==> src/rtl/alu_pipe.sv <==
// alu_pipe: registered, width-generic ALU with valid/ready handshake
// and an internal accumulator; one transaction per cycle, 1-cycle latency.
module alu_pipe #(
  parameter int WIDTH = 4,
  parameter int SHW   = $clog2(WIDTH)
) (
  input  logic             clk,
  input  logic             rst,
  input  logic             in_valid,
  output logic             in_ready,
  input  logic [3:0]       op,
  input  logic [WIDTH-1:0] a,
  input  logic [WIDTH-1:0] b,
  output logic             out_valid,
  input  logic             out_ready,
  output logic [WIDTH-1:0] result,
  output logic             carry,
  output logic             zero,
  output logic [WIDTH-1:0] acc
);

  localparam logic [3:0] OP_XOR = 4'd0;
  localparam logic [3:0] OP_ADD = 4'd1;
  localparam logic [3:0] OP_SUB = 4'd2;
  localparam logic [3:0] OP_PAS = 4'd3;
  localparam logic [3:0] OP_SHR = 4'd4;
  localparam logic [3:0] OP_SHL = 4'd5;
  localparam logic [3:0] OP_ACA = 4'd6;
  localparam logic [3:0] OP_ACC = 4'd7;

  logic             accept;
  logic [WIDTH:0]   sum;
  logic [WIDTH:0]   diff;
  logic [WIDTH:0]   asum;
  logic [31:0]      sh;
  logic             sh_big;
  logic [WIDTH-1:0] res_n;
  logic             carry_n;
  logic [WIDTH-1:0] acc_n;

  // One-entry output register: free when empty or being drained.
  assign in_ready = !out_valid || out_ready;
  assign accept   = in_valid && in_ready;

  assign sum  = {1'b0, a} + {1'b0, b};
  assign diff = {1'b0, a} - {1'b0, b};
  assign asum = {1'b0, acc} + {1'b0, a};

  // Out-of-range shift amounts only occur for non-power-of-two widths.
  assign sh     = {{(32-SHW){1'b0}}, b[SHW-1:0]};
  assign sh_big = (sh >= 32'(WIDTH));

  // Next result, carry and accumulator for the offered transaction.
  always_comb begin
    res_n   = '0;
    carry_n = 1'b0;
    acc_n   = acc;
    case (op)
      OP_XOR: res_n = a ^ b;
      OP_ADD: begin
        res_n   = sum[WIDTH-1:0];
        carry_n = sum[WIDTH];
      end
      OP_SUB: begin
        res_n   = diff[WIDTH-1:0];
        carry_n = diff[WIDTH];
      end
      OP_PAS: res_n = a;
      OP_SHR: res_n = sh_big ? '0 : (a >> sh);
      OP_SHL: res_n = sh_big ? '0 : (a << sh);
      OP_ACA: begin
        acc_n   = asum[WIDTH-1:0];
        res_n   = asum[WIDTH-1:0];
        carry_n = asum[WIDTH];
      end
      OP_ACC: acc_n = '0;
      default: begin
        res_n   = '0;
        carry_n = 1'b0;
      end
    endcase
  end

  // Output register and accumulator; drain clears valid, data holds.
  always_ff @(posedge clk or posedge rst) begin
    if (rst) begin
      out_valid <= 1'b0;
      result    <= '0;
      carry     <= 1'b0;
      zero      <= 1'b0;
      acc       <= '0;
    end else if (accept) begin
      out_valid <= 1'b1;
      result    <= res_n;
      carry     <= carry_n;
      zero      <= (res_n == '0);
      acc       <= acc_n;
    end else if (out_valid && out_ready) begin
      out_valid <= 1'b0;
    end
  end

endmodule

==> config.mk <==
export PLATFORM = ihp-sg13g2
export DESIGN_NAME = alu_pipe
export DESIGN_NICKNAME = d
export VERILOG_FILES = /design/src/rtl/alu_pipe.sv
export SDC_FILE = /design/constraint.sdc
export NUM_CORES = 1
export LEC_CHECK = 0
export CAP_MARGIN = 20
export CELL_PAD_IN_SITES_DETAIL_PLACEMENT = 1
export CELL_PAD_IN_SITES_GLOBAL_PLACEMENT = 2
export CORE_ASPECT_RATIO = 0.9
export CORE_MARGIN = 25
export CORE_UTILIZATION = 35
export DETAILED_ROUTE_END_ITERATION = 8
export DONT_BUFFER_PORTS = 1
export PLACE_DENSITY_LB_ADDON = 0.1
export SYNTH_ARGS = -nofsm -noshare
export SYNTH_HDL_FRONTEND = slang
export SYNTH_SLANG_ARGS = --single-unit
export TNS_END_PERCENT = 10
==> constraint.sdc <==
create_clock -name clk -period 1.17 [get_ports clk]
set_input_delay 0.234 -clock clk [delete_from_list [all_inputs] [get_ports clk]]
set_output_delay 0.234 -clock clk [all_outputs]
set_load 0.005 [all_outputs]
Word level (Yosys, flattened, before mapping):

Index checks and enable logic that the tools add are counted.

* add/subtract/negate cells: 3
* multiply operators: 0
* div/mod/pow operators: 0
* $lt $le $gt $ge: 1
* equality and inequality tests: 7
* shift-type cells: 2
* mux-type cells: 7
* bitwise gates (word level): 1
* reduce and logical (&&, ||, !) cells: 9

Operators by type and width (number)
* $pmux 4 s7: 1
* $eq 4x3->1 const B: 4
* $add 4x4->5: 2
* $eq 4x2->1 const B: 2
* $logic_not 4->1: 2
* $mux 4: 2
* $pmux 4 s2: 1
* $sub 4x4->5: 1
* $eq 4x1->1 const B: 1
* $reduce_bool 2->1: 2
* $shl 4x2->4: 1
* $shr 4x2->4: 1
* $xor 4x4->4: 1
* $ge 2x3->1 const B: 1
* $pmux 1 s3: 1
* $logic_and 1x1->1: 2
* $mux 1: 2
* $reduce_and 2->1: 1
* $logic_not 1->1: 1
* $logic_or 1x1->1: 1

* flip-flop bits (word level): 11
* bits in latches: 0
* RAM bits: 0
* bits in read-only memories: 0
* output and inout bits: 12
* word-level logic and storage cells: 35
* memories kept: 0

Logic depth before layout (Yosys ltp):

Gate-level depths: netlist of the first run.

* depth after elaboration: 4
* gate-level depth with buffers: 9
* mapped depth without buffers: 7

Worst setup path before layout of the first run:

Ideal clock, no wire load.

* path type: input to register
* start point: in a[0]
* end point: reg result[3]
* arrival: 1149 ps
* required time: 1048 ps
* slack: -101 ps
* stages on the path: 8
* cell sequence: buf_8 > nand3_1 > a221oi_1 > or3_2 > nand2_2 > and3_1 > or4_1 > mux2_1

* word-level cells in the longest chain between the ends: 3
* elaborated cells between the ends (all ways): 8
* classes of those cells: add/sub (3); shift (2); mux (3)

Ends and longest elaborated chain
* start, declared: line 12 `input logic [WIDTH-1:0] a,`
* parallel branches: the longest is 2 deep, another holds $add 4x4->5
* $pmux 4 s7 *: line 58 `case (op)`
* end signal, assigned: line 94 `result <= res_n;`
* end, declared: line 16 `output logic [WIDTH-1:0] result,`

Mark *: on every way between the ends.
A chain may end at the register's enable or synchronous reset.

Worst setup path in the final report of the first run:

* start point: reg acc[1]
* end point: reg result[3]

* word-level cells in the longest chain between the ends: 2

Ends and longest elaborated chain
* start, declared: line 19 `output logic [WIDTH-1:0] acc`
* start signal, assigned: line 97 `acc <= acc_n;`
* $add 4x4->5: line 47 `assign asum = {1'b0, acc} + {1'b0, a};`
* $pmux 4 s7: line 58

Every way passes these cells.

==> results of run 1 <==
==> synth_stat cells <==
cell type	n	share of area, %
sg13g2_a221oi_1	7	4.5
sg13g2_or3_1	1	0.56
sg13g2_xor2_1	5	3.2
sg13g2_dfrbpq_1	11	24
sg13g2_buf_4	1	0.64
sg13g2_and3_1	1	0.56
sg13g2_mux4_1	2	3.4
sg13g2_and2_1	4	1.6
sg13g2_buf_1	3	0.96
sg13g2_buf_2	6	2.4
sg13g2_or4_1	1	0.64
sg13g2_nand3b_1	2	1.1
sg13g2_or3_2	1	0.64
sg13g2_o21ai_1	24	9.6
sg13g2_nand3_1	6	2.4
sg13g2_nor3_1	7	2.8
sg13g2_nor2b_1	6	2.4
sg13g2_nor4_1	1	0.48
sg13g2_nand2b_1	7	2.8
sg13g2_a21oi_1	12	4.8
sg13g2_nand2_1	22	7.0
sg13g2_a22oi_1	5	2.4
sg13g2_nand2_2	1	0.48
sg13g2_buf_8	1	1.0
sg13g2_nor2_1	12	3.8
sg13g2_a21o_1	2	1.1
sg13g2_xnor2_1	7	4.5
sg13g2_and4_1	1	0.64
sg13g2_or2_1	3	1.2
sg13g2_nand4_1	6	2.9
sg13g2_inv_1	11	2.6
sg13g2_mux2_1	4	3.2
==> report_power, final <==
part,internal [mW],total [mW],switching [mW]
logic,0.159,0.325,0.166
clock network,0.0970,0.184,0.0870
registers,0.582,0.614,0.0319
==> cells in the final DEF, fill, tap and decap left out <==
cell / netlist / layout
sg13g2_a21oi_2: 0 / 2
sg13g2_xor2_1: 5 / 5
sg13g2_mux4_1: 2 / 2
sg13g2_dfrbpq_2: 0 / 2
sg13g2_nand3_1: 6 / 6
sg13g2_nand2_2: 1 / 1
sg13g2_inv_2: 0 / 1
sg13g2_a21oi_1: 12 / 10
sg13g2_nor4_1: 1 / 1
sg13g2_buf_4: 1 / 3
sg13g2_or2_1: 3 / 3
sg13g2_nor2b_1: 6 / 6
sg13g2_buf_2: 6 / 4
sg13g2_a21o_1: 2 / 2
sg13g2_mux2_1: 4 / 4
sg13g2_and4_1: 1 / 1
sg13g2_xnor2_1: 7 / 7
sg13g2_or3_1: 1 / 1
sg13g2_buf_1: 3 / 38
sg13g2_dfrbpq_1: 11 / 9
sg13g2_o21ai_1: 24 / 24
sg13g2_and2_1: 4 / 4
sg13g2_or4_1: 1 / 1
sg13g2_nor3_1: 7 / 7
sg13g2_and3_1: 1 / 1
sg13g2_nand4_1: 6 / 6
sg13g2_nand3b_1: 2 / 2
sg13g2_nor2_1: 12 / 12
sg13g2_a22oi_1: 5 / 5
sg13g2_or3_2: 1 / 1
sg13g2_inv_1: 11 / 11
sg13g2_nand2_1: 22 / 22
sg13g2_nand2b_1: 7 / 7
sg13g2_a221oi_1: 7 / 7
==> layout make-up <==
cell class	instances	area, µm²	share of cell area, %
repair buffers	42	312	12.3
inverters	11	61.7	2.43
flip-flops and latches	11	543	21.4
clock buffers	3	43.5	1.72
multi-input cells	150	1570	61.9
clock inverters	1	5.44	0.215
==> per-layer routing <==
metal / routed length, µm / part of all wire, %
Metal5: 0 / 0
Metal4: 93 / 1.5
Metal3: 2860 / 45
Metal2: 3340 / 53
==> stage by stage <==
stage / setup TNS [ns] / util (%) / cell area, µm²
floorplan: -0.177 / - / 2270
global placement: -0.153 / 40.1 / 2430
detailed placement: -0.237 / 40.1 / 2430
CTS: -0.137 / 41.4 / 2510
global route: -0.858 / 41.8 / 2530
finish: -0.158 / 41.8 / 2530
==> cells by family (layout without fill, tap and decap cells) <==
kind of cell	Yosys count	after routing
mux	6	6
buf+inv	22	57
flops	11	11
xor+xnor	12	12
compound gates	50	50
simple gates	82	82
==> how the worst max path moves through the flow <==
| stage | end |
|---|---|
| after floorplan | result[3]$_DFFE_PP0P_ |
| after global placement | result[3]$_DFFE_PP0P_ |
| after detailed placement | zero$_DFFE_PP0P_ |
| after CTS | result[3]$_DFFE_PP0P_ |
| after global routing | zero$_DFFE_PP0P_ |
| final | result[3]$_DFFE_PP0P_ |
==> registers in the layout, indices dropped and copies added, names as in the netlist <==
name / cells
result: 4
out_valid: 1
acc: 4
carry: 1
zero: 1
==> worst reg2reg max path: stages, from the launching register on <==
cell             delay [ns]
sg13g2_dfrbpq_2        0.21
sg13g2_nand3_1         0.10
sg13g2_a221oi_1        0.19
sg13g2_or3_2           0.17
sg13g2_nand2_2         0.07
sg13g2_and3_1          0.10
sg13g2_or4_1           0.17
sg13g2_mux2_1          0.12
==> repair_timing <==
action,in CTS,in global routing
setup buffers,4,1
gates resized for setup,2,4
setup endpoints to repair,3,7
pin swaps,5,3
==> results.txt, run 1 <==
* RR Endpoint: result[3]$_DFFE_PP0P_
- The setup check on the worst reg-to-reg path leaves a slack of -0.08 ns.
- In this run the standard cell core region covers 6070 µm².
- Number of max-fanout violations in the final report: 0
- The flow ran to the end, but the final reports show violations.
* Per-cell routed wire length: 28.8 µm
* Via Count: 1458
- Clock Sink Count: 11
* NumNets Final: 235
- Antenna violation net count after detailed routing: 0
- Tracing the worst setup path back leads to its startpoint at acc[1]$_DFFE_PP0P_.
- Routability-driven placement finished with a final weighted congestion of 0.498.
* GRT Residual Overflow: 0
- Number of diodes: 0
- A synthesized cell averages 12.4 µm².
* Nature of the critical path startpoint: register
* Net count after synthesis: 199
- The slowest stage of the critical path belongs to the cell sg13g2_dfrbpq_2.
- Clock-pin slew was measured on the worst setup and hold paths at 0.05 ns.
- STA puts the critical path data arrival time at 1.30 ns.
- Across every metal layer, demand over resource in global routing totals 5.17%.
* DRC violations left: 0
- Maximum clock path buffer count: 2
- The number of placed instances, taps included, is 209.
* Pin count of the biggest net entering global routing: 24
- Share of the cycle needed by the critical path after routing: 107%
* DP Wirelength: 4940 µm
- Global routing consumed, on the Metal4 layer, 0.0814% of the routing resources.
- Max Cap Viol: 0
- For the worst-skew pair, the clock arrives at the later sink with an insertion delay of 0.18 ns.
* Unrepaired setup endpoints after global routing: true
- Worst hold start: in_valid
- Count of non-filler cells in the finished layout: 218
* Detailed-route vias per instance: 6.69
* Yosys cell types: 32
* Die Span X: 135 µm
* Largest fanout on the critical path: 4
- Across the VDD grid, the largest voltage drop is 2.68 mV.
- Cell count after synthesis: 183
- Worst-case setup margin in the final layout: -0.0762 ns
- Final hold analysis gives a worst-case slack of 0.152 ns.
- In this run the most used layer during global routing was Metal2.
* Actual slew at the worst max-slew pin: 0.222 ns
* Number of fill cells: 476
- Drt pass-1 iters: 7
- Highest attainable clock frequency: 802 MHz
- Iteration-0 DRC Markers: 58
- The number of global-route vias before repair is 1520.
- Number of setup violations in the final report: 4
* Cell at the root of the clock tree: sg13g2_buf_4
* Cts-stage hold buffer count: 0
* Number of ports placed on the die boundary: 28
- By area, the combinational part of the netlist is dominated by simple AND/OR/NAND/NOR gates.
- PwrDens: 443 nW/µm²
- The synthesized netlist devotes 32.0% of its cell area to simple gates.
- Number of antenna violations at the first check in global routing: 0
* Fraction of the yosys area taken by sequential cells: 23.7%
* Final setup skew: 0.00768 ns
- H-tree Lvls: 1
- CTS tree: built
* Type of the worst setup path: register to register
- Static power due to leakage: 206 nW
- Count of inserted tapcells: 0
- Crit-path max cell delay: 0.21 ns
* Total chip power: 1.12 mW
- Layout cell share with drive strength beyond 1: 6.42%
* Die height: 126 µm
* End point of the most critical hold path: out_valid$_DFFE_PP0P_
* Fin crit period: 1.25 ns
- Buffer and inverter count on the worst path: 0
* Area fraction in compound gates after synthesis: 22.4%
- The count of endpoints failing hold in the final timing report was 0.
- The floorplan step defined a die boundary enclosing 17100 µm².
* Type of the worst min-delay path: input port to register
* Rel. slew slack: 91.2%
* Multiplexer fraction of the synthesized cell area: 6.55%
- In this run the cell area of the synthesized design comes to 2270 µm².
* Number of stages on the worst setup path: 7
- Compared with the post-synthesis result, the final layout area differs by 11.6%.
* Worst reg2reg startpoint: acc[1]$_DFFE_PP0P_
* Xor-xnor portion of the synthesized cell area: 7.67%
- Max Slew Vio Count: 0
- Number of instances on the worst hold path: 1
- Setup Slack @ Placement: -0.104 ns
- The number of cells on the worst reg-to-reg path is 7.
- Failing checks: setup timing
- For this run, global-route usage on Metal3 was measured as 8.34%.
* Cells traversed along the worst timing path: nand3_1 > a221oi_1 > or3_2 > nand2_2 > and3_1 > or4_1 > mux2_1
* Critical Path End Type: register
- I/O Buffers: 0
- The number of clock buffers added by TritonCTS is 3.
- GR Layer Usage Metal2: 12.8%
* First-pass GRT wire length: 9960 µm
- Synthesis inferred 11 register bits.
- Grouping stages by cell kind, the critical path spends the most delay in simple AND/OR/NAND/NOR gates.
- Synth warnings: 1
- Once the floorplan was initialized, standard cells occupied 37.4% of the core.
- Critical path data required time: 1.23 ns
- Summed over all layers, the routed wires come to 6290 µm.
- Row generation in the floorplan step produced 19 rows.
No activity file was read; power rests on OpenSTA's default activity.
==> inputs of run 2 (changes only) <==
- CORE_ASPECT_RATIO: 0.9 -> unset
- CTS_BUF_LIST: unset -> sg13g2_buf_4 sg13g2_buf_8 sg13g2_buf_16
- SETUP_SLACK_MARGIN: unset -> 0.2
==> run 2 against run 1 <==
Compared with the run above:
- the flow still finishes with violations (setup timing)
- non-clock buffer count decreased by 1
- clock power up 2%
- first-iteration DRC count rose by 8.6%
- cell count decreased by 0.46%
- clock-buffer cell count did not move
- worst setup slack worse by 0.0080 ns
- combinational power decreased by 3%
- design area decreased by 0.22%
- die area hardly changed
- clock skew up 0.0017 ns
- critical path type unchanged
- largest cell class unchanged
==> results.txt, run 2 (same netlist as run 1, synthesis figures left out) <==
- Minimum hold slack: 0.181 ns
* Failing checks: setup timing
- In this run the vertical extent of the chip is 131 µm.
* Drt pass-1 iters: 4
- Once the floorplan was initialized, standard cells occupied 37.7% of the core.
- The tool flagged a number of max-cap violations equal to 0.
- 0 antenna diodes ended up in the layout.
* Total Wirelength: 5990 µm
- Number of ports placed on the die boundary: 28
- In the final design database the tool counted 234 nets.
- Internal power comes to 836 µW.
* Clock network power share: 16.8%
- Cts-stage hold buffer count: 0
- Setup violations remaining at the end of the flow were counted as 5.
* Placed cell areas: 2450 µm²
- The die covers 17000 µm².
- Power share of the combinational group: 28.2%
- Unrepaired setup endpoints after global routing: true
- GRT Residual Overflow: 0
- Clock-pin slew was measured on the worst setup and hold paths at 0.05 ns.
- Count of endpoints failing hold in the final timing report: 0
* Layout cell share with drive strength beyond 1: 7.37%
* I/O Buffers: 0
* Count of inserted tapcells: 0
- Iteration-0 DRC Markers: 63
- Together, buffers and inverters on the worst path number 0.
- After layout, the worst path uses 107% of the clock period.
- DP Wirelength: 4960 µm
- The worst-case IR drop observed on VDD is 2.56 mV.
- Max Slew Vio Count: 0
- Antenna violation net count after detailed routing: 0
* Maximum clock path buffer count: 2
- Measured against its own limit, the worst slew margin works out to 91.3%.
- Along the worst path, the maximum fanout reaches 4.
* Final setup skew: 0.00935 ns
* CTS tree: built
- H-tree Lvls: 1
- After routing the design area is 2530 µm².
- Actual slew at the worst max-slew pin: 0.218 ns
- Fin crit period: 1.25 ns
- Number of antenna violations at the first check in global routing: 0
- Excluding fillers, the count of instances in the completed layout stands at 217.
- The number of global-route vias before repair is 1478.
- Counting tap cells, the placed design contains a total of 211 instances.
- Weighted congestion reported at the end of routability-driven placement: 0.474
- Via Count: 1362
- Regs by FF count: acc x4, result x4
- Clock latency at the later pin of the worst-skew pair: 0.18 ns
- Sequential cell fraction of total power: 55.0%
- For this run, the slowest stage of the critical path takes 0.21 ns.
* Worst-case setup margin in the final layout: -0.0842 ns
- Core Area: 6020 µm²
- Detailed-route vias per instance: 6.28
- Top Family by Delay on Critical Path: simple AND/OR/NAND/NOR gates
- DRC violations left: 0
* Rows: 20
- Static power due to leakage: 203 nW
- Number of buffers inserted during clock tree synthesis: 3
- Relative area change from synthesis to final layout: 11.3%
- The critical path in this run is classified as register to register.
- Most common cell after layout, fill and taps aside: sg13g2_buf_1
- Critical path data required time: 1.23 ns
* Die Span X: 131 µm
* Clock Sink Count: 11
- PwrDens: 444 nW/µm²
* Fraction of power spent switching nets: 25.5%
* First-pass GRT wire length: 9540 µm
- Cells traversed along the worst timing path: nand3_1 > a221oi_1 > or3_2 > nand2_2 > and3_1 > or4_1 > mux2_1
* Switching pwr: 286 µW
- Per-cell routed wire length: 27.6 µm
* Global Route Usage Sum: 4.77%
- The design draws 1.12 mW.
- Summed over all failing endpoints, the final setup total negative slack is -0.204 ns.
* Commonest cells after routing, fill and taps aside: sg13g2_buf_1, sg13g2_o21ai_1, sg13g2_nand2_1
- Crit path arrival time: 1.31 ns
* Type of the worst min-delay path: input port to register
* Outcome: finished with violations
* Cell at the root of the clock tree: sg13g2_buf_4
- Highest attainable clock frequency: 797 MHz
- Nature of the critical path startpoint: register
- Critical Path End Type: register
- Entering global routing, the biggest net connects 24 pins.
- Cell with the largest stage delay on the worst path: sg13g2_dfrbpq_2
- Number of max-fanout violations in the final report: 0
[run 2: per-layer routing]
layer | vias up | wire length [µm] | global-route usage (%)
Metal4 | 0 | 142 | 0.290
Metal1 | 729 | - | -
Metal2 | 612 | 3100 | 11.3
Metal3 | 21 | 2750 | 7.90
Metal5 | - | 0 | 0
[run 2: cell type report]
| class | count | area [µm²] |
|---|---|---|
| Timing Repair Buffer | 41 | 308 |
| Sequential cell | 11 | 543 |
| Fill cell | 483 | 3490 |
| Clock inverter | 1 | 5.44 |
| Clock buffer | 3 | 43.5 |
| Inverter | 11 | 61.7 |
| Multi-Input combinational cell | 150 | 1570 |
[run 2: power by group through the flow]
stage | Sequential, mW | Combinational, mW | Clock [mW]
floorplan | 0.612 | 0.229 | 0
global placement | 0.621 | 0.301 | 0
detailed placement | 0.624 | 0.310 | 0
CTS | 0.621 | 0.314 | 0.191
global route | 0.624 | 0.356 | 0.207
finish | 0.617 | 0.316 | 0.188
[run 2: worst paths after layout]
kind	start	end	slack [ns]	cells past startpoint
max	acc[0]$_DFFE_PP0P_	result[3]$_DFFE_PP0P_	-0.08	7
min	in_valid	out_valid$_DFFE_PP0P_	0.18	1
max reg2reg	acc[0]$_DFFE_PP0P_	result[3]$_DFFE_PP0P_	-0.08	7
min reg2reg	result[0]$_DFFE_PP0P_	result[0]$_DFFE_PP0P_	0.31	2
max in group asynchronous	rst	result[0]$_DFFE_PP0P_	0.68	2
min in group asynchronous	rst	acc[1]$_DFFE_PP0P_	0.26	1
[run 2: worst reg2reg max path, stage by stage, from the launching register on]
cell and delay, ns:
sg13g2_dfrbpq_2 0.21, sg13g2_nand3_1 0.10, sg13g2_a221oi_1 0.20, sg13g2_or3_2 0.17
sg13g2_nand2_2 0.07, sg13g2_and3_1 0.10, sg13g2_or4_1 0.17, sg13g2_mux2_1 0.12
[run 2: what timing repair did]
item                                   CTS  global route
endpoints found under the hold margin    0             0
resized for setup                        4             2
pin swaps                                4             3
setup buffers                            1             1
setup endpoints to repair               10            10
[run 2: through the flow]
step | worst slack [ns] | util (%)
after floorplan | -0.0899 | -
after global placement | -0.0929 | 40.7
after detailed placement | -0.106 | 40.7
after CTS | -0.0680 | 41.7
after global routing | -0.159 | 42.0
final | -0.0842 | 42.0
==> inputs of run 3 (changes only) <==
- CORE_MARGIN: 25 -> 22
==> run 3 against run 2 <==
Compared with the run above:
- the run still ends with setup timing unresolved
- sequential cell count unchanged
- cell count up 1.8%
- total power is 0.60% higher
- critical path type unchanged
- routed wire length up 0.18%
- highest routed layer unchanged
==> results.txt, run 3 (same netlist as run 1, synthesis figures left out) <==
- Number of fill cells: 496
- Weighted congestion reported at the end of routability-driven placement: 0.504
- Once detailed placement completed, the half-perimeter wirelength came to 4850 µm.
- Setup slack on the critical path of the routed design comes to -0.0906 ns.
* Crit path arrival time: 1.32 ns
* Layout cell share with drive strength beyond 1: 7.69%
* Path depth of the worst reg2reg path: 7
- Clock-pin transition on the worst setup and hold timing paths: 0.05 ns
- Counting the buffers created by CTS gives 3.
- In the final design database the tool counted 238 nets.
- In this run the remaining antenna-violating nets after routing total 0.
- The worst pin sits at a relative slew slack of 90.7%.
- Failing checks: setup timing
* Nature of the critical path startpoint: register
- Based on the critical path, the design can be clocked at up to 793 MHz.
- Type of the worst min-delay path: input port to register
- The final number of max-transition violations came to 0.
- Metal4 WL: 56 µm
- Number of setup violations in the final report: 4
- Hold timing on the final database bottoms out at a slack of 0.153 ns.
- The tool flagged a number of max-cap violations equal to 0.
* H-tree Lvls: 1
* PwrDens: 439 nW/µm²
* I/O Buffers: 0
* Number of instances on the worst hold path: 1
* Critical path data required time: 1.23 ns
- The longest clock path from root to sink contains 2 buffers.
- Global Route Usage Sum: 5.43%
* DRC violations left: 0
- Area enclosed by the die boundary: 15500 µm²
- GRT Residual Overflow: 0
- Count of non-filler cells in the finished layout: 221
- Number of ports placed on the die boundary: 28
- Buffers inserted to repair hold after CTS numbered 0.
* Number of antenna violations at the first check in global routing: 0
- Worst reg2reg startpoint: acc[0]$_DFFE_PP0P_
- Final setup skew: 0.00857 ns
- The repair_antennas step left the layout with diodes totalling 0.
* Die height: 125 µm
- The detailed router put a total of 3330 µm of wire on Metal2.
- Fin crit period: 1.26 ns
- The worst path uses 108% of the clock period.
- Actual slew at the worst max-slew pin: 0.233 ns
- For this configuration, the core starts out at a cell density of 35.7%.
- Along the worst path, the maximum fanout reaches 4.
- Unrepaired setup endpoints after global routing: true
* Critical Path End Type: register
- Via Count: 1392
* Pin count of the biggest net entering global routing: 24
- At the placement stage, the worst setup path has a slack of -0.115 ns.
* CTS tree: built
* Static power due to leakage: 224 nW
- In the detailed route, the total length drawn on Metal3 is 2620 µm.
- After floorplanning, the core was divided into 21 placement rows.
- The max-fanout violation count was 0.
* Cell at the root of the clock tree: sg13g2_buf_4
- Core Area: 6360 µm²
- Across the VDD grid, the largest voltage drop is 2.62 mV.
- Total area of multi-input combinational cells: 1580 µm²
- The flow ran to the end, but the final reports show violations.
- Measured along the x axis, the die boundary spans 125 µm.
* Count of endpoints failing hold in the final timing report: 0
* Type of the worst setup path: register to register
* Total Wirelength: 6000 µm
- Launching element of the worst setup path: acc[0]$_DFFE_PP0P_
- In the routed layout, each cell is associated on average with a via count of 6.30.
- Clock Sink Count: 11
- Iteration-0 DRC Markers: 62
- From synthesis to final layout, the design area changed by 13.2%.
- For the worst-skew pair, the clock arrives at the later sink with an insertion delay of 0.18 ns.
- The startpoint identified for the worst hold timing path is in_valid.
- The library cell used most frequently in the layout, excluding fill and tap cells, is sg13g2_buf_1.
- First-pass GRT wire length: 9630 µm
* Per-cell routed wire length: 27.2 µm
- Count of inserted tapcells: 0
- The number of global-route vias before repair came to 1502.
- Once placement completed, the tool counted placed cells totaling 214.
- The library cells used most frequently in the layout, excluding fill and tap cells, are sg13g2_buf_1, sg13g2_o21ai_1, sg13g2_nand2_1.
- Area of all sequential standard cells: 543 µm²
- Drt pass-1 iters: 4
- In the final layout, the registers with the most flip-flops are acc x4, result x4.
-- run 3: metrics by stage --
stage          power [mW]  area [µm²]  util (%)  TNS [ns]
2_1_floorplan       0.841        2270         -    -0.177
3_3_place_gp        0.925        2470      38.8    -0.159
3_5_place_dp        0.936        2470      38.8    -0.291
4_1_cts              1.14        2550      40.1    -0.197
5_1_grt              1.20        2570      40.4    -0.656
6_report             1.13        2570      40.4    -0.176
-- run 3: final cells by class --
cell class	instances	area share, %
repair buffers	45	13.3
clock inverters	1	0.212
clock buffers	3	1.69
inverters	11	2.40
flip-flops and latches	11	21.1
multi-input cells	150	61.3
-- run 3: metal layers --
metal   vias to the layer above  global-route usage [%]  part of all wire [%]
Metal1                      736                       -                     -
Metal2                      644                    14.0                    55
Metal3                       12                    8.38                    44
Metal4                        0                       0                  0.93
Metal5                        -                       0                     0
-- run 3: path summary, 6_finish.rpt --
| kind | slack (ns) | end |
|---|---|---|
| max | -0.09 | result[3]$_DFFE_PP0P_ |
| min | 0.15 | out_valid$_DFFE_PP0P_ |
| max reg2reg | -0.09 | result[3]$_DFFE_PP0P_ |
| min reg2reg | 0.30 | result[1]$_DFFE_PP0P_ |
| max in group asynchronous | 0.60 | zero$_DFFE_PP0P_ |
| min in group asynchronous | 0.25 | acc[2]$_DFFE_PP0P_ |
-- run 3: power by group --
| group | internal [mW] | switching (mW) |
|---|---|---|
| Sequential | 0.581 | 0.0322 |
| Combinational | 0.161 | 0.166 |
| Clock | 0.0971 | 0.0917 |
| Total | 0.839 | 0.290 |
-- run 3: critical path, cell delays in order, from the launching register on --
cell             delay [ns]
sg13g2_dfrbpq_2        0.20
sg13g2_nand3_1         0.11
sg13g2_a221oi_1        0.21
sg13g2_or3_2           0.16
sg13g2_nand2_2         0.06
sg13g2_and3_1          0.10
sg13g2_or4_1           0.17
sg13g2_mux2_1          0.12
-- run 3: what timing repair did --
action,4_1_cts,5_1_grt
gates resized for setup,7,2
endpoints found under the hold margin,0,0
pin swaps,10,10
endpoints found under the setup margin,9,9
setup buffers,2,1
